==> src/rtl/sgd_sync_pkg.sv <==
// Shared definitions for the x_updated BRAM sync scheduler.
//   - scheduler state encodings (legacy localparam constants)
//   - default row width and word width
//   - calc_rows(): number of BRAM rows covering a model dimension
package sgd_sync_pkg;

  localparam int unsigned WORD_W = 32;
  localparam int unsigned BANK_WORDS_DEF = 8;
  localparam int unsigned W = BANK_WORDS_DEF * WORD_W;

  localparam logic [2:0] StIdle   = 3'd0;
  localparam logic [2:0] StUpdate = 3'd1;
  localparam logic [2:0] StDrain  = 3'd2;
  localparam logic [2:0] StSyncRd = 3'd3;
  localparam logic [2:0] StSyncWr = 3'd4;
  localparam logic [2:0] StDone   = 3'd5;

  // ceil(dim / 2^shift)
  function automatic logic [31:0] calc_rows(input logic [31:0] dim, input int unsigned shift);
    logic [31:0] mask;
    mask = (32'd1 << shift) - 32'd1;
    return (dim >> shift) + {31'd0, (dim & mask) != 32'd0};
  endfunction

endpackage

==> src/rtl/sgd_sync_fifo.sv <==
// Tx staging FIFO for the sync path.
//   clk, rst         : clock, asynchronous active-high reset
//   flush            : synchronous empty (drops contents, pointers to 0)
//   push, push_data  : write side; push at full is accepted only together with pop
//   pop              : read side; ignored when empty
//   head             : current head entry (undefined when count == 0)
//   count            : occupancy, 0..DEPTH
module sgd_sync_fifo #(
  parameter int unsigned WIDTH = 256,
  parameter int unsigned DEPTH = 4
) (
  input  logic                     clk,
  input  logic                     rst,
  input  logic                     flush,
  input  logic                     push,
  input  logic [WIDTH-1:0]         push_data,
  input  logic                     pop,
  output logic [WIDTH-1:0]         head,
  output logic [$clog2(DEPTH):0]   count
);

  localparam int unsigned AW = $clog2(DEPTH);

  logic [WIDTH-1:0] mem_q [DEPTH];
  logic [AW-1:0]    rd_ptr_q, wr_ptr_q;
  logic [AW:0]      count_q;
  logic             do_push, do_pop;

  always_comb begin
    do_pop  = pop && (count_q != '0);
    // Full FIFO still accepts a push when the head leaves in the same cycle.
    do_push = push && ((count_q != (AW+1)'(DEPTH)) || do_pop);
  end

  always_ff @(posedge clk or posedge rst) begin
    if (rst) begin
      rd_ptr_q <= '0;
      wr_ptr_q <= '0;
      count_q  <= '0;
    end else if (flush) begin
      rd_ptr_q <= '0;
      wr_ptr_q <= '0;
      count_q  <= '0;
    end else begin
      if (do_push) wr_ptr_q <= wr_ptr_q + AW'(1);
      if (do_pop)  rd_ptr_q <= rd_ptr_q + AW'(1);
      count_q <= count_q + (AW+1)'(do_push) - (AW+1)'(do_pop);
    end
  end

  always_ff @(posedge clk) begin
    if (do_push && !flush) mem_q[wr_ptr_q] <= push_data;
  end

  assign head  = mem_q[rd_ptr_q];
  assign count = count_q;

endmodule

==> src/rtl/sgd_x_sync_sched.sv <==
// Time-shares the x_updated BRAM between the gradient-update pipeline and the
// model-sync path. Per epoch: one update pass over x, drain of update writes,
// stream x to the network (tx), write averaged x back (rx).
//   clk, rst                   : clock, asynchronous active-high reset
//   started                    : job enable (level); low aborts to IDLE
//   dimension, num_epochs      : job size, sampled when leaving IDLE
//   upd_grant / upd_issue      : update pipeline row grant / row consumed
//   upd_rd_addr, upd_wr_*      : update pipeline BRAM ports
//   bram_rd_*, bram_wr_*       : BRAM ports
//   tx_* / rx_*                : network stream out / averaged stream in
//   epoch_cnt, done            : progress
//   err_stray_wr               : sticky, update write seen outside UPDATE/DRAIN
module sgd_x_sync_sched
  import sgd_sync_pkg::*;
#(
  parameter int unsigned BANK_WORDS = 8,
  parameter int unsigned ADDR_W     = 10,
  parameter int unsigned ROW_SHIFT  = 6,
  parameter int unsigned RD_LAT     = 1,
  parameter int unsigned FIFO_DEPTH = 4,
  localparam int unsigned RowW      = BANK_WORDS * WORD_W
) (
  input  logic              clk,
  input  logic              rst,
  input  logic              started,
  input  logic [31:0]       dimension,
  input  logic [15:0]       num_epochs,
  output logic              upd_grant,
  input  logic              upd_issue,
  input  logic [ADDR_W-1:0] upd_rd_addr,
  input  logic              upd_wr_en,
  input  logic [ADDR_W-1:0] upd_wr_addr,
  input  logic [RowW-1:0]   upd_wr_data,
  output logic [ADDR_W-1:0] bram_rd_addr,
  input  logic [RowW-1:0]   bram_rd_data,
  output logic              bram_wr_en,
  output logic [ADDR_W-1:0] bram_wr_addr,
  output logic [RowW-1:0]   bram_wr_data,
  output logic              tx_valid,
  output logic [RowW-1:0]   tx_data,
  input  logic              tx_ready,
  input  logic              rx_valid,
  input  logic [RowW-1:0]   rx_data,
  output logic              rx_ready,
  output logic [15:0]       epoch_cnt,
  output logic              done,
  output logic              err_stray_wr
);

  localparam int unsigned CW  = ADDR_W + 1;
  localparam int unsigned FCW = $clog2(FIFO_DEPTH) + 1;

  logic [2:0]        state_q, state_d;
  logic [CW-1:0]     rows_q, rows_d;
  logic [CW-1:0]     issue_cnt_q, issue_cnt_d, wr_cnt_q, wr_cnt_d;
  logic [CW-1:0]     rd_cnt_q, rd_cnt_d, tx_cnt_q, tx_cnt_d, rx_cnt_q, rx_cnt_d;
  logic [15:0]       num_epochs_q, num_epochs_d, epoch_cnt_q, epoch_cnt_d;
  logic              err_q, err_d;
  logic [RD_LAT-1:0] vld_q, vld_d;

  logic [31:0]       rows_calc;
  logic [CW-1:0]     issue_nxt;
  logic              in_upd, upd_phase, abort;
  logic              issue_fire, wr_fire, rd_fire, tx_fire, rx_fire;
  logic [FCW-1:0]    inflight, fifo_count;
  logic [RowW-1:0]   fifo_head;
  logic              fifo_flush, fifo_push;

  assign rows_calc = calc_rows(dimension, ROW_SHIFT);
  assign abort     = (state_q != StIdle) && !started;
  assign upd_phase = (state_q == StUpdate) || (state_q == StDrain);

  always_comb begin
    inflight = '0;
    for (int i = 0; i < int'(RD_LAT); i++) inflight = inflight + FCW'(vld_q[i]);
  end

  always_comb begin
    in_upd     = (state_q == StUpdate) && (issue_cnt_q < rows_q);
    issue_fire = in_upd && upd_issue;
    issue_nxt  = issue_cnt_q + CW'(issue_fire);
    // Grant falls in the same cycle as the last issue.
    upd_grant  = in_upd && (issue_nxt < rows_q);
    wr_fire    = upd_phase && upd_wr_en;
    rd_fire    = (state_q == StSyncRd) && (rd_cnt_q < rows_q) &&
                 ((inflight + fifo_count) < FCW'(FIFO_DEPTH));
    tx_valid   = (state_q == StSyncRd) && (fifo_count != '0);
    tx_fire    = tx_valid && tx_ready;
    tx_data    = tx_valid ? fifo_head : '0;
    rx_ready   = (state_q == StSyncWr);
    rx_fire    = rx_ready && rx_valid;
    fifo_push  = (state_q == StSyncRd) && vld_q[RD_LAT-1];
    fifo_flush = (state_q != StSyncRd) || abort;
    done       = (state_q == StDone);
  end

  // Read-return tracker: bit i set means a read issued i+1 cycles ago.
  always_comb begin
    vld_d = '0;
    if (!fifo_flush) begin
      vld_d[0] = rd_fire;
      for (int i = 1; i < int'(RD_LAT); i++) vld_d[i] = vld_q[i-1];
    end
  end

  always_comb begin
    state_d      = state_q;
    rows_d       = rows_q;
    num_epochs_d = num_epochs_q;
    epoch_cnt_d  = epoch_cnt_q;
    issue_cnt_d  = issue_cnt_q;
    wr_cnt_d     = upd_phase ? wr_cnt_q + CW'(wr_fire) : wr_cnt_q;
    rd_cnt_d     = rd_cnt_q + CW'(rd_fire);
    tx_cnt_d     = tx_cnt_q + CW'(tx_fire);
    rx_cnt_d     = rx_cnt_q + CW'(rx_fire);
    err_d        = err_q | (upd_wr_en && !upd_phase);
    case (state_q)
      StIdle: begin
        rd_cnt_d = '0;
        tx_cnt_d = '0;
        rx_cnt_d = '0;
        if (started) begin
          rows_d       = rows_calc[CW-1:0];
          num_epochs_d = num_epochs;
          epoch_cnt_d  = '0;
          issue_cnt_d  = '0;
          wr_cnt_d     = '0;
          state_d      = ((rows_calc == '0) || (num_epochs == '0)) ? StDone : StUpdate;
        end
      end
      StUpdate: begin
        issue_cnt_d = issue_nxt;
        if (issue_nxt == rows_q) state_d = StDrain;
      end
      StDrain: begin
        if (wr_cnt_q == rows_q) state_d = StSyncRd;
      end
      StSyncRd: begin
        if (tx_fire && (tx_cnt_q + CW'(1) == rows_q)) state_d = StSyncWr;
      end
      StSyncWr: begin
        if (rx_fire && (rx_cnt_q + CW'(1) == rows_q)) begin
          epoch_cnt_d = epoch_cnt_q + 16'd1;
          issue_cnt_d = '0;
          wr_cnt_d    = '0;
          rd_cnt_d    = '0;
          tx_cnt_d    = '0;
          rx_cnt_d    = '0;
          state_d     = (epoch_cnt_q + 16'd1 == num_epochs_q) ? StDone : StUpdate;
        end
      end
      StDone: ;
      default: state_d = StIdle;
    endcase
    if (abort) begin
      state_d     = StIdle;
      epoch_cnt_d = '0;
      issue_cnt_d = '0;
      wr_cnt_d    = '0;
      rd_cnt_d    = '0;
      tx_cnt_d    = '0;
      rx_cnt_d    = '0;
    end
  end

  always_ff @(posedge clk or posedge rst) begin
    if (rst) begin
      state_q      <= StIdle;
      rows_q       <= '0;
      num_epochs_q <= '0;
      epoch_cnt_q  <= '0;
      issue_cnt_q  <= '0;
      wr_cnt_q     <= '0;
      rd_cnt_q     <= '0;
      tx_cnt_q     <= '0;
      rx_cnt_q     <= '0;
      err_q        <= 1'b0;
      vld_q        <= '0;
    end else begin
      state_q      <= state_d;
      rows_q       <= rows_d;
      num_epochs_q <= num_epochs_d;
      epoch_cnt_q  <= epoch_cnt_d;
      issue_cnt_q  <= issue_cnt_d;
      wr_cnt_q     <= wr_cnt_d;
      rd_cnt_q     <= rd_cnt_d;
      tx_cnt_q     <= tx_cnt_d;
      rx_cnt_q     <= rx_cnt_d;
      err_q        <= err_d;
      vld_q        <= vld_d;
    end
  end

  // BRAM port mux, selected by registered state only.
  always_comb begin
    bram_rd_addr = '0;
    bram_wr_en   = 1'b0;
    bram_wr_addr = '0;
    bram_wr_data = '0;
    case (state_q)
      StUpdate, StDrain: begin
        bram_rd_addr = upd_rd_addr;
        bram_wr_en   = upd_wr_en;
        bram_wr_addr = upd_wr_addr;
        bram_wr_data = upd_wr_data;
      end
      StSyncRd: bram_rd_addr = rd_cnt_q[ADDR_W-1:0];
      StSyncWr: begin
        bram_wr_en   = rx_valid;
        bram_wr_addr = rx_cnt_q[ADDR_W-1:0];
        bram_wr_data = rx_data;
      end
      default: ;
    endcase
  end

  sgd_sync_fifo #(
    .WIDTH (RowW),
    .DEPTH (FIFO_DEPTH)
  ) u_tx_fifo (
    .clk       (clk),
    .rst       (rst),
    .flush     (fifo_flush),
    .push      (fifo_push),
    .push_data (bram_rd_data),
    .pop       (tx_fire),
    .head      (fifo_head),
    .count     (fifo_count)
  );

  assign epoch_cnt    = epoch_cnt_q;
  assign err_stray_wr = err_q;

endmodule

==> config.mk <==
export PLATFORM = asap7
export DESIGN_NAME = sgd_x_sync_sched
export DESIGN_NICKNAME = d
export VERILOG_FILES = /design/src/rtl/sgd_sync_pkg.sv /design/src/rtl/sgd_sync_fifo.sv /design/src/rtl/sgd_x_sync_sched.sv
export SDC_FILE = /design/constraint.sdc
export NUM_CORES = 1
export LEC_CHECK = 0
export BUFFER_PORTS_ARGS = -buffer_cell BUFx2_ASAP7_75t_R
export CORE_AREA = 1.5 1.5 46.8 47
export CORNER = BC
export CTS_CLUSTER_DIAMETER = 5
export CTS_CLUSTER_SIZE = 20
export DETAILED_ROUTE_END_ITERATION = 10
export DIE_AREA = 0 0 48.3 48.5
export GPL_TIMING_DRIVEN = 0
export PLACE_DENSITY_LB_ADDON = 0.08
export SYNTH_ARGS = -nofsm -noshare
export SYNTH_HDL_FRONTEND = slang
export SYNTH_SLANG_ARGS = --single-unit
==> constraint.sdc <==
# times in ps, capacitances in fF
create_clock -name clk -period 300 [get_ports clk]
set_input_delay 15 -clock clk [delete_from_list [all_inputs] [get_ports clk]]
set_output_delay 15 -clock clk [all_outputs]
set_load 5 [all_outputs]
; After elaboration in Yosys (flattened, before gate mapping)
; Memory sizes are Yosys's and may differ from the RTL's.
; Index checks and enable logic that the tools add are counted.
[op_classes]
addsub = 14
magnitude_cmp = 4
n_eq_ne = 18
mux = 44
n_bitwise = 1
reduce_logical = 39
[op_table]
columns = operator, count
row1 = 256-bit one-hot mux with 2 select lines, 1
row2 = 256-bit 2-to-1 mux, 1
row3 = 11-bit 2-to-1 mux, 13
row4 = 11-bit one-hot mux with 2 select lines, 4
row5 = 11-bit by 1-bit adder with 11-bit output, 5
row6 = 16-bit 2-to-1 mux, 3
row7 = 11-bit == test, 4
row8 = 10-bit one-hot mux with 2 select lines, 2
row9 = 11-bit less-than comparator, 3
row10 = 11-bit one-hot mux with 3 select lines, 1
row11 = 32-bit zero test, 1
row12 = 16-bit one-hot mux with 2 select lines, 1
row13 = 32-bit nonzero test, 1
row14 = 26-bit by 1-bit adder with 27-bit output, 1
row15 = 3-bit 2-to-1 mux, 9
row16 = 11-bit by 1-bit adder with 11-bit output (second input constant), 2
row17 = 3-bit one-hot mux with 6 select lines, 1
row18 = 1-bit logical AND, 17
row19 = 16-bit by 1-bit adder with 16-bit output (second input constant), 1
row20 = 16-bit == test, 1
row21 = 16-bit zero test, 1
row22 = 3-bit by 2-bit != test with 1-bit output (second input constant), 4
row23 = 3-bit nonzero test, 3
row24 = 2-bit 2-to-1 mux, 4
row25 = other kinds (23), 36
[word_totals]
regBits = 110
ram_bits = 1024
input_bits = 843
word_cells = 135
n_memories = 1
[memory_table]
columns = name, depth, width, rd, rd_ports_with_merged_regs, wr, line
row1 = u_tx_fifo.mem_q, 4, 256, 1, 0, 1, sgd_sync_fifo.sv:24  ; logic [WIDTH-1:0] mem_q [DEPTH];

; Depth between registers and ports, before layout
[depth]
depth_word = 9
depth_mapped = 13
ltp_nobuf = 10

; Cells and area by module
; A second synthesis with hierarchy kept.
[unflattened]
hier_cells = 7222
hier_area_um2 = 882.863
[modules_own_cells]
columns = module, instances, cells_each, area_per_inst_um2
row1 = sgd_sync_fifo, 1, 5659, 698.338
row2 = sgd_x_sync_sched, 1, 1563, 184.524

; Worst setup path before layout
; Ideal clock, no wire load.
[synth_path]
path_type = reg2reg
startpoint = register tx_cnt_q[1]
endpoint = register state_q[0]
arrival_ps = 318.7
path_slack_ps = -24.4
path_stages_with_launch = 14
synth_period_minus_slack_ps = 324.4
cell_sequence = DFFASRHQNx1 > BUFx6f > OR4x1 > BUFx6f > OR5x2 > OR2x2 > XNOR2x1 > OA211x2 > AND4x1 > OR4x1 > AO32x1 > BUFx6f > AND3x1 > OR3x2
[synth_between]
elab_chain_cells = 5
[synth_rtl]
columns = element, line
row1 = from (decl), sgd_x_sync_sched.sv:56  ; logic [CW-1:0] rd_cnt_q, rd_cnt_d, tx_cnt_q, tx_cnt_d, rx_cnt_q, rx_cnt_d;
row2 = from (signal assigned), sgd_x_sync_sched.sv:187  ; tx_cnt_q <= tx_cnt_d;
row3 = 11-bit by 1-bit adder with 11-bit output, sgd_x_sync_sched.sv:139  ; if (tx_fire && (tx_cnt_q + CW'(1) == rows_q)) state_d = StSyncWr;
row4 = 11-bit == test, sgd_x_sync_sched.sv:139
row5 = 1-bit logical AND, sgd_x_sync_sched.sv:139
row6 = 3-bit by 2-bit != test with 1-bit output (no line), --
row7 = 6-bit AND reduction (no line), --
row8 = to (signal assigned), sgd_x_sync_sched.sv:168  ; state_q <= StIdle;
row9 = to (signal assigned), sgd_x_sync_sched.sv:180  ; state_q <= state_d;
row10 = to (decl), sgd_x_sync_sched.sv:53  ; logic [2:0] state_q, state_d;
; No other way between the ends.
; A chain may end at the register's enable or synchronous reset.

; Final worst setup path
[layout_path]
startpoint = register rows_q[8]
endpoint = output port upd_grant
[layout_between]
elab_chain_cells = 6
[layout_rtl]
columns = element, line
row1 = from (decl), sgd_x_sync_sched.sv:54  ; logic [CW-1:0] rows_q, rows_d;
row2 = from (signal assigned), sgd_x_sync_sched.sv:181  ; rows_q <= rows_d;
row3 = 11-bit less-than comparator, sgd_x_sync_sched.sv:79  ; in_upd = (state_q == StUpdate) && (issue_cnt_q < rows_q);
row4 = 1-bit logical AND, sgd_x_sync_sched.sv:79
row5 = 1-bit logical AND, sgd_x_sync_sched.sv:80  ; issue_fire = in_upd && upd_issue;
row6 = 11-bit by 1-bit adder with 11-bit output, sgd_x_sync_sched.sv:81  ; issue_nxt = issue_cnt_q + CW'(issue_fire);
row7 = 11-bit less-than comparator, sgd_x_sync_sched.sv:83  ; upd_grant = in_upd && (issue_nxt < rows_q);
row8 = 1-bit logical AND (*), sgd_x_sync_sched.sv:83
row9 = to (decl), sgd_x_sync_sched.sv:28  ; output logic upd_grant,
; Every way passes the cells marked *; elsewhere a longest branch is shown, timed or not.

==> impl_metrics.env <==
export IMPL_die_x_microns=48.3
export IMPL_synthTopCellsByCount="AO21x1, NOR2x1, DFFHQNx1"
export IMPL_synth_seq_area_share_pct=41.4
export IMPL_grt_max_degree=49
export IMPL_swShare_pct=29.9
export IMPL_post_dp_hpwl_microns=30500
export IMPL_synth_cell_types=43
export IMPL_cts_buffers=173
export IMPL_synth_top_area_share_pct=36.3
export IMPL_drive_gt1_share_pct=51.6
export IMPL_fin_worst_skew_ps=12.4
export IMPL_crit_buf_inv=3
export IMPL_first_global_vias=71200
export IMPL_p_int_mw=20.2
export IMPL_violations="negative setup slack"
export IMPL_design_area_sq_um=1220
export IMPL_setup_viol=1585
export IMPL_route_detailed_drc=0
export IMPL_p_clk_share_pct=44.3
export IMPL_ys_ff_latch=1134
export IMPL_fin_ws_ps=-81.2
export IMPL_grt_pass1_wl_microns=52300
export IMPL_cp_cell_sequence="INVx2 -> OAI22x1 -> AO221x1 -> AND2x2 -> AO21x1 -> BUFx6f -> OR4x1 -> XNOR2x2 -> AND5x2 -> AOI21x1 -> BUFx6f"
export IMPL_worst_pin_slew_ps=124
export IMPL_required_ps=285
export IMPL_max_cap_viol_count=0
export IMPL_power_frac_comb_pct=31.7
export IMPL_ioPinCount=1397
export IMPL_maxSlewHeadroom_pct=61.1
export IMPL_area_growth_pct=48.1
export IMPL_slowest_delay_ps=55
export IMPL_async_reset_ff_share_pct=9.70
export IMPL_pwr_share_seq_pct=24.0
export IMPL_overflow=0
export IMPL_cts_tree="done"
export IMPL_crit_path_end_kind="primary output"
export IMPL_first_pass_iters=5
export IMPL_cpMostUsedCell="BUFx6f"
export IMPL_die_h_microns=48.5
export IMPL_layout_nets=11100
export IMPL_synth_area_top_cells="DFFHQNx1, AO21x1, NOR2x1"
export IMPL_insertion_delay_ps=96
export IMPL_ys_flop_type="DFFHQNx1"
export IMPL_hold_viol=0
export IMPL_dpl_cell_area_sq_um=942
export IMPL_synth_most_common_cell="AO21x1"
export IMPL_rows=168
export IMPL_clock_sinks=1134
export IMPL_vias=84000
export IMPL_cp_start_kind="flop"
export IMPL_synth_warnings=1
export IMPL_rsz0062_at_grt="yes"
export IMPL_hp_class="in2reg"
export IMPL_cts_root_buffer="BUFx16f"
export IMPL_coreArea_sq_um=2050
export IMPL_ir_worst_vdd_v=0.0105
export IMPL_slew_viol_final=0
export IMPL_path_class="reg2out"
export IMPL_cts_buffer_depth=3
export IMPL_syn_cell_area_sq_um=822
export IMPL_pre_cts_ws_ps=-45.2
export IMPL_p_sw_mw=8.60
export IMPL_crit_family="simple AND/OR/NAND/NOR gates"
export IMPL_synth_area_per_cell_sq_um=0.125
export IMPL_track_usage_pct=19.3
export IMPL_diodes=0
export IMPL_synth_area_leader_cell="DFFHQNx1"
export IMPL_wl_per_cell_microns=3.68
export IMPL_ant_nets=0
export IMPL_crit_path_top_delay_cell="DFFASRHQNx1"
export IMPL_place_gp_congestion=0.847
export IMPL_outcome="complete, but fails checks"
export IMPL_max_freq_ghz=2.62
export IMPL_worstPathMaxFanout=7
export IMPL_drtIter0Drc=1675
export IMPL_clk_pin_slew_worst_paths_ps=8
export IMPL_crit_arrival_ps=366
export IMPL_min_period_ps=381
export IMPL_cts_htree_levels=4
export IMPL_io_buffers=1395
export IMPL_syn_inst=6556
export IMPL_leakage_nw=866
export IMPL_die_area_sq_um=2340
export IMPL_fin_crit_sh_pct=127
export IMPL_start_util_pct=40.1
export IMPL_vias_per_cell=7.74
export IMPL_power_density_nw_per_um2=23600
export IMPL_drt_total_wl_microns=39900
[worst min-delay path: stages]
cell	delay [ps]
BUFx2	11
OR3x1	10
AO21x1	10
AO221x1	17
BUFx2	12
OA211x2	20
AOI211x1	12
[flip-flops by register name (all words and copies together) (netlist names), 11 cells and up]
register	flops
rows_q	11
tx_cnt_q	11
num_epochs_q	16
wr_cnt_q	11
rx_cnt_q	11
u_tx_fifo.mem_q	1024
issue_cnt_q	11
rd_cnt_q	11
epoch_cnt	16
[what timing repair did]
action                                  CTS  global route
endpoints found under the hold margin  1234            81
setup buffers                            47            55
hold buffers                           1775           143
gates cloned                             12             8
setup endpoints to repair              1598          1611
pin swaps                                58            64
gates resized for setup                 446           344
[metal layers]
metal  routed length (microns)  vias up  global-route usage (%)  part of all wire, %
M7                          10        -                       0                0.025
M6                         389        8                    1.17                 0.97
M5                        2840      140                    8.39                  7.1
M4                        8050     1593                    16.0                   20
M3                       15800     7886                    32.2                   40
M2                       12800    44700                    39.5                   32
M1                           -    29700                       -                    -
[power by group through the flow]
stage	Sequential, mW	Combinational [mW]	Clock (mW)
4_1_cts	6.91	8.30	12.8
2_1_floorplan	7.03	5.22	0
3_5_place_dp	7.07	7.41	0
6_report	6.91	9.13	12.7
5_1_grt	6.93	9.20	13.0
3_3_place_gp	7.06	7.38	0
[cell families (layout without fill, tap and decap cells)]
family	count (synthesis)	in the layout	share of synthesized area, %
flip-flops	1134	1134	41.4
buffers and inverters	1167	4923	8.28
AO/OA/AOI/OAI	2285	2285	28.3
adder cells (fa/ha/maj)	5	5	0.0886
AND/OR/NAND/NOR	1859	1860	19.9
other	1	110	0.00532
XOR/XNOR	105	105	2.05
[layout make-up]
cell class,instances,area (sq um)
Tie cell,110,4.81
Buffer,571,50.9
Fill cell,11000,835
Clock buffer,248,92.5
Clock inverter,73,9.96
Sequential cell,1134,340
Multi-Input combinational cell,4255,415
Inverter,595,26.4
Timing Repair Buffer,3436,265
Tap cell,421,12.3
[stage by stage]
step	utilization, %	hold slack, ps	power [mW]	setup TNS, ps	cells
after floorplan	-	15.7	12.3	-33.1	6665
after global placement	45.9	30.6	14.4	-22015	8481
after detailed placement	45.9	26.8	14.5	-22839	8483
after CTS	58.1	-68.9	28.0	-42843	10600
after global routing	59.3	-0.161	29.1	-52749	10800
final	59.3	5.11	28.8	-37764	10800
[worst paths after layout]
kind                                               from                       to  slack (ps)  cells after the start
worst min register to register  u_tx_fifo.mem_q[0][229]  u_tx_fifo.mem_q[0][229]          50                      2
worst min-delay path                      dimension[22]               state_q[2]           5                      7
min in group asynchronous                           rst            epoch_cnt[15]          19                      9
worst max-delay path                          rows_q[8]                upd_grant         -81                     11
worst max register to register             epoch_cnt[0]               state_q[2]         -51                     11
max in group asynchronous                           rst           issue_cnt_q[0]         183                     10
[cell usage in the layout, fill, tap and decap left out, types with 33 or more instances in the layout]
master / synthesis / layout
OAI21x1: 39 / 39
BUFx4f: 2 / 84
BUFx24: 0 / 193
INVx1: 594 / 582
BUFx12f: 0 / 43
BUFx3: 5 / 262
BUFx6f: 3 / 116
BUFx2: 562 / 3533
NOR2x1: 1036 / 1036
DFFASRHQNx1: 110 / 110
AO32x1: 282 / 270
OA211x2: 530 / 530
XNOR2x2: 69 / 69
AND3x1: 67 / 64
TIEHIx1: 1 / 110
OA21x2: 304 / 304
NAND2x1: 581 / 579
AO21x1: 1073 / 1073
XOR2x2: 35 / 35
OR3x1: 52 / 51
INVx3: 0 / 33
DFFHQNx1: 1024 / 1024
No activity file was read; power rests on OpenSTA's default activity.
